## config.mk

```make
export PLATFORM = ihp-sg13g2
export DESIGN_NAME = stack_sequencer
export DESIGN_NICKNAME = d
export VERILOG_FILES = /design/src/rtl/stack_sequencer.sv
export SDC_FILE = /design/constraint.sdc
export NUM_CORES = 1
export LEC_CHECK = 0
export BUFFER_PORTS_ARGS = -buffer_cell sg13g2_buf_2
export CORE_AREA = 18 18 127 130
export CTS_CLUSTER_SIZE = 7
export DETAILED_ROUTE_END_ITERATION = 7
export DIE_AREA = 0 0 145 148
export HOLD_SLACK_MARGIN = 0.15
export PLACE_DENSITY = 0.77
export SETUP_SLACK_MARGIN = 0.2
export SYNTH_ARGS = -nofsm -noshare
export SYNTH_HDL_FRONTEND = slang
export SYNTH_SLANG_ARGS = --single-unit
```

## constraint.sdc

```tcl
create_clock -name clock -period 1.8 [get_ports clock]
set_input_delay 0.27 -clock clock [delete_from_list [all_inputs] [get_ports clock]]
set_output_delay 0.27 -clock clock [all_outputs]
set_load 0.01 [all_outputs]
```

## src/rtl/stack_sequencer.sv

```systemverilog
// Stack pointer owner and RAM access sequencer for PUSH, POP, CALL and RET.
// One RAM byte per cycle; SP moves with each access so a reset mid-operation leaves SP consistent with RAM.
module stack_sequencer #(
    parameter logic [7:0] SP_RESET = 8'h07,
    parameter logic [7:0] SP_MAX   = 8'h7F
) (
    input  logic        clock,
    input  logic        reset,
    input  logic        start,
    input  logic [1:0]  op,
    input  logic [7:0]  push_data,
    input  logic [15:0] pc_in,
    input  logic        sp_wr_en,
    input  logic [7:0]  sp_wr_data,
    input  logic [7:0]  ram_rd_byte,
    output logic        ram_wr_en_data,
    output logic [7:0]  ram_wr_addr,
    output logic [7:0]  ram_wr_byte,
    output logic        ram_rd_en_data,
    output logic [7:0]  ram_rd_addr,
    output logic [7:0]  sp,
    output logic [7:0]  pop_data,
    output logic [15:0] pc_out,
    output logic        busy,
    output logic        done,
    output logic        err,
    output logic        stack_empty,
    output logic        stack_full
);

    typedef enum logic [1:0] {
        OP_PUSH = 2'b00,
        OP_POP  = 2'b01,
        OP_CALL = 2'b10,
        OP_RET  = 2'b11
    } op_t;

    typedef enum logic [2:0] {
        S_IDLE,
        S_WR_LO,
        S_WR_HI,
        S_RD_HI,
        S_RD_LO,
        S_FIN
    } state_t;

    localparam logic [7:0] PUSH_LIMIT = SP_MAX - 8'd1;
    localparam logic [7:0] CALL_LIMIT = SP_MAX - 8'd2;
    localparam logic [7:0] POP_LIMIT  = SP_RESET + 8'd1;
    localparam logic [7:0] RET_LIMIT  = SP_RESET + 8'd2;

    state_t      r_state;
    state_t      w_next_state;
    op_t         r_op;
    op_t         w_op;
    logic [7:0]  r_sp;
    logic [7:0]  r_push_data;
    logic [15:0] r_pc_in;
    logic [7:0]  r_pop_data;
    logic [15:0] r_pc_out;
    logic        r_err;
    logic        w_accept;
    logic        w_legal;

    assign w_op = op_t'(op);

    // An SP write in IDLE wins; the requester holds start and is taken next cycle.
    assign w_accept = (r_state == S_IDLE) && !sp_wr_en && start;

    // Checked against the raw SP, so an out-of-range SFR write is judged as-is.
    always_comb begin
        w_legal = 1'b0;
        case (w_op)
            OP_PUSH: w_legal = (r_sp <= PUSH_LIMIT);
            OP_CALL: w_legal = (r_sp <= CALL_LIMIT);
            OP_POP:  w_legal = (r_sp >= POP_LIMIT);
            OP_RET:  w_legal = (r_sp >= RET_LIMIT);
            default: w_legal = 1'b0;
        endcase
    end

    // NOTE: every output of this block gets a default first, so no path can infer a latch.
    always_comb begin
        w_next_state   = r_state;
        ram_wr_en_data = 1'b0;
        ram_wr_addr    = 8'h00;
        ram_wr_byte    = 8'h00;
        ram_rd_en_data = 1'b0;
        ram_rd_addr    = 8'h00;
        busy           = 1'b0;

        case (r_state)
            S_IDLE: begin
                if (w_accept) begin
                    if (!w_legal) begin
                        w_next_state = S_FIN;
                    end else begin
                        case (w_op)
                            OP_PUSH, OP_CALL: w_next_state = S_WR_LO;
                            OP_POP:           w_next_state = S_RD_LO;
                            default:          w_next_state = S_RD_HI;
                        endcase
                    end
                end
            end
            S_WR_LO: begin
                busy           = 1'b1;
                ram_wr_en_data = 1'b1;
                ram_wr_addr    = r_sp + 8'd1;
                ram_wr_byte    = (r_op == OP_CALL) ? r_pc_in[7:0] : r_push_data;
                w_next_state   = (r_op == OP_CALL) ? S_WR_HI : S_FIN;
            end
            S_WR_HI: begin
                busy           = 1'b1;
                ram_wr_en_data = 1'b1;
                ram_wr_addr    = r_sp + 8'd1;
                ram_wr_byte    = r_pc_in[15:8];
                w_next_state   = S_FIN;
            end
            S_RD_HI: begin
                busy           = 1'b1;
                ram_rd_en_data = 1'b1;
                ram_rd_addr    = r_sp;
                w_next_state   = S_RD_LO;
            end
            S_RD_LO: begin
                busy           = 1'b1;
                ram_rd_en_data = 1'b1;
                ram_rd_addr    = r_sp;
                w_next_state   = S_FIN;
            end
            S_FIN: begin
                w_next_state = S_IDLE;
            end
            default: begin
                w_next_state = S_IDLE;
            end
        endcase
    end

    // NOTE: sequential state uses non-blocking assignments so all registers update from pre-edge values.
    always_ff @(posedge clock or posedge reset) begin
        if (reset) begin
            r_state     <= S_IDLE;
            r_sp        <= SP_RESET;
            r_op        <= OP_PUSH;
            r_push_data <= 8'h00;
            r_pc_in     <= 16'h0000;
            r_pop_data  <= 8'h00;
            r_pc_out    <= 16'h0000;
            r_err       <= 1'b0;
        end else begin
            r_state <= w_next_state;
            case (r_state)
                S_IDLE: begin
                    if (sp_wr_en) begin
                        r_sp <= sp_wr_data;
                    end else if (start) begin
                        r_op        <= w_op;
                        r_push_data <= push_data;
                        r_pc_in     <= pc_in;
                        r_err       <= !w_legal;
                    end
                end
                S_WR_LO, S_WR_HI: begin
                    r_sp <= r_sp + 8'd1;
                end
                S_RD_HI: begin
                    r_pc_out[15:8] <= ram_rd_byte;
                    r_sp           <= r_sp - 8'd1;
                end
                S_RD_LO: begin
                    if (r_op == OP_POP) begin
                        r_pop_data <= ram_rd_byte;
                    end else begin
                        r_pc_out[7:0] <= ram_rd_byte;
                    end
                    r_sp <= r_sp - 8'd1;
                end
                default: begin
                end
            endcase
        end
    end

    assign sp          = r_sp;
    assign pop_data    = r_pop_data;
    assign pc_out      = r_pc_out;
    assign done        = (r_state == S_FIN);
    assign err         = (r_state == S_FIN) && r_err;
    assign stack_empty = (r_sp == SP_RESET);
    assign stack_full  = (r_sp == SP_MAX);

endmodule
```

==> impl_metrics.sql <==
INSERT INTO impl_metrics (metric_group, metric, value, unit) VALUES
('clock_tree', 'htree_levels', '4', ''),
('synthesis', 'synth_sequential_area_ratio', '53.0', '%'),
('synthesis', 'yosys.area.top_type', 'sg13g2_dfrbpq_1', ''),
('routing', 'drtPass1Iterations', '4', ''),
('synthesis', 'ys_ff_latch', '62', ''),
('floorplanning', 'tap-cell-count', '0', ''),
('power', 'ir_worst_vdd', '11.0', 'mV'),
('sta', 'worstMarginPinSlew', '0.319', 'ns'),
('floorplanning', 'dieHeight', '148', 'um'),
('run', 'cap_viol_max_count', '0', ''),
('floorplanning', 'die-area', '0.0215', 'mm^2'),
('clock_tree', 'cts-buffers-inserted', '17', ''),
('routing', 'post_drt_wl_per_cell', '26.5', 'um'),
('sta', 'final-setup-viol-count', '0', ''),
('routing', 'totalWireLength', '13100', 'um'),
('sta', 'drv_fanout', '1', ''),
('min_path', 'worst_hold_path_type', 'input port to flip-flop', ''),
('power', 'powerDensity', '846', 'mW/mm^2'),
('status', 'status', 'finished with violations', ''),
('sta', 'achievable-frequency', '666', 'MHz'),
('floorplanning', 'placement_rows', '29', ''),
('routing', 'routed-via-count', '2865', ''),
('placement', 'dp_hpwl', '9790', 'um'),
('setup_path', 'worstSetupPathType', 'flip-flop to output pin', ''),
('final_layout', 'final_net_count', '540', ''),
('synthesis', 'post_synth_inst_count', '304', ''),
('placement', 'gp_routability_congestion', '0.544', ''),
('routing', 'initialDrtViolationCount', '176', ''),
('power', 'leakage_power_total', '318', 'nW'),
('sta', 'worst_slew_margin_rel', '87.3', '%'),
('grt', 'antenna_violations_before_repair', '0', ''),
('clock_tree', 'clockBufferDepth', '2', ''),
('grt', 'grt_max_degree', '17', ''),
('grt', 'globalRoute.totalOverflow', '0', ''),
('setup_path', 'timing.critical_path.from_type', 'flip-flop', ''),
('sta', 'grt_setup_unrepaired', 'true', ''),
('status', 'failed_checks', 'max-fanout violations', ''),
('sta', 'finalWorstPathRequiredPeriod', '1.50', 'ns'),
('sta', 'skew', '0.00377', 'ns'),
('synthesis', 'yosysUniqueCellTypes', '31', ''),
('power', 'power.total', '0.00668', 'W'),
('sta', 'drv_slew', '0', ''),
('floorplanning', 'die_width', '145', 'um'),
('floorplanning', 'starting_density_of_the_core', '48.2', '%'),
('routing', 'drcViolationCount', '0', ''),
('setup_path', 'crit_path_end_kind', 'output pin', ''),
('clock_tree', 'clk_latency', '0.33', 'ns'),
('synthesis', 'synth-warning-count', '1', ''),
('final_layout', 'post-route-util', '66.4', '%'),
('clock_tree', 'cts_tree', 'done', ''),
('clock_tree', 'tritoncts_num_sinks', '62', ''),
('floorplanning', 'placeableCoreArea', '0.0119', 'mm^2'),
('synthesis', 'synth.area.top_cells', 'sg13g2_dfrbpq_1, sg13g2_mux2_1, sg13g2_o21ai_1, sg13g2_a21oi_1, sg13g2_nand2_1', ''),
('setup_path', 'worstPathBufferInverterCount', '2', ''),
('clock_tree', 'clk_pin_slew', '0.03', 'ns'),
('routing', 'number_of_vias_per_cell', '5.80', ''),
('grt', 'grt_use_total', '8.37', '%'),
('setup_path', 'cpMaxStageDelayCell', 'sg13g2_dfrbpq_1', ''),
('setup_path', 'cp.arrival', '1.23', 'ns'),
('setup_path', 'critical_path_peak_fanout', '8', ''),
('routing', 'postRouteAntennaNets', '0', ''),
('sta', 'final.period_utilization', '83.4', '%'),
('clock_tree', 'cts_root_buf', 'sg13g2_buf_4', ''),
('final_layout', 'antenna-diode-count', '0', ''),
('grt', 'grt_pass1_wl', '19900', 'um'),
('grt', 'via_count_of_the_first_global_routing_pass', '2944', ''),
('synthesis', 'synth_fp_nets', '350', ''),
('placement', 'port_buffers', '108', ''),
('sta', 'finalHoldViolCount', '0', ''),
('setup_path', 'required', '1.53', 'ns'),
('floorplanning', 'io_pins', '109', ''),
('setup_path', 'path_cells', 'nor3_2 > buf_1 > nand4_1 > a21oi_2 > buf_2', ''),
('setup_path', 'crit_family', 'simple AND/OR/NAND/NOR gates', ''),
('sta', 'fin_tns_setup', '0', 'ns'),
('synthesis', 'post_synth_instance_area', '0.00573', 'mm^2'),
('synthesis', 'synthesis.area_per_instance', '18.8', 'um^2'),
('final_layout', 'syn2layout_area_growth', '37.8', '%'),
('synthesis', 'synth_top_area_share', '53.0', '%'),
('setup_path', 'worst_path_largest_cell_delay', '0.24', 'ns'),
('final_layout', 'fraction_of_layout_cells_with_a_size_suffix_above_1', '30.0', '%');
through the flow:
| step | area (um^2) | hold WS (ns) | cells | setup WS, ns |
|---|---|---|---|---|
| 6_report | 7900 | 0.177 | 494 | 0.299 |
| 5_1_grt | 7900 | 0.154 | 494 | 0.200 |
| 3_3_place_gp | 6750 | 0.274 | 425 | 0.383 |
| 4_1_cts | 7750 | 0.152 | 481 | 0.203 |
| 2_1_floorplan | 5730 | 0.261 | 304 | 0.235 |
| 3_5_place_dp | 6750 | 0.283 | 425 | 0.372 |
path summary, 6_finish.rpt:
path                             endpoint  startpoint  slack (ns)  depth (start not counted)
setup reg to reg               r_pc_in[8]  r_state[0]        0.41                          5
setup / recovery           ram_wr_addr[5]       sp[2]        0.30                          5
min in group asynchronous       pc_out[7]       reset        0.24                          2
hold reg to reg                     r_err       r_err        0.30                          2
hold / removal                    r_op[0]       op[0]        0.18                          2
max in group asynchronous       pc_out[9]       reset        1.03                          4
routing by layer:
layer | routed length, um | GRT usage (%) | vias to the layer above | part of all wire, %
Metal1 | - | - | 1498 | -
Metal2 | 7270 | 22.4 | 1284 | 55
Metal3 | 5440 | 12.4 | 83 | 42
Metal4 | 390 | 0.0440 | 0 | 3.0
Metal5 | 0 | 0 | - | 0
kinds of logic after synthesis:
logic type / synth area share (%)
and+or+nand+nor: 14.2
DFF: 53.0
AOI/OAI and AO/OA: 10.7
muxes: 15.8
buffers and inverters: 5.07
xor gates and xnor gates: 1.27
timing repair:
item | in CTS | in global routing
endpoints found under the setup margin | 15 | 19
resized for setup | 11 | 9
hold buffers | 33 | 2
hold endpoints to repair | 43 | 4
setup buffers | 4 | 11
gates cloned | 0 | 0
pin swaps | 3 | 2
sequential cells by signal, indices dropped and copies added (netlist names):
register / count
r_state: 3
r_err: 1
r_op: 2
r_push_data: 8
r_pc_in: 16
sp: 8
pc_out: 16
pop_data: 8
power by group:
part | total (W) | switching, W | internal (W)
combinational | 0.00247 | 0.00124 | 0.00123
sequential | 0.00316 | 0.000321 | 0.00284
clock | 0.00105 | 0.000383 | 0.000671
area by class of cell:
class | instances | area (um^2)
Multi-Input combinational cell | 206 | 2420
Fill cell | 551 | 4000
Clock inverter | 2 | 10.9
Inverter | 15 | 85.3
Sequential cell | 62 | 3040
Timing Repair Buffer | 192 | 1950
Clock buffer | 17 | 392
cells in the mapped netlist, drive strengths merged:
cell    count
nor2       23
dfrbpq     62
and2        1
nand2      22
and3        4
or2         1
nor4        3
inv        15
nand3b      4
a221oi      4
a21oi      20
nand3       3
a21o        1
or4         2
o21ai      24
nand4       3
a22oi      12
nor2b       6
xor2        1
xnor2       4
mux2       50
or3         2
nand2b      7
buf        21
nor3        9
layout by cell type, fill, tap and decap left out, types with 4 or more instances in the layout:
cell type / instances
sg13g2_a22oi_1: 12
sg13g2_nor2_1: 21
sg13g2_xnor2_1: 4
sg13g2_buf_8: 17
sg13g2_nor2b_1: 5
sg13g2_o21ai_1: 24
sg13g2_nor3_1: 7
sg13g2_dfrbpq_1: 58
sg13g2_dlygate4sd3_1: 35
sg13g2_dfrbpq_2: 4
sg13g2_a221oi_1: 4
sg13g2_nand3b_1: 4
sg13g2_nand2b_1: 7
sg13g2_buf_1: 42
sg13g2_buf_2: 112
sg13g2_mux2_1: 50
sg13g2_inv_1: 15
sg13g2_nand2_1: 21
sg13g2_a21oi_1: 17
Power figures use the tool's default switching activity.
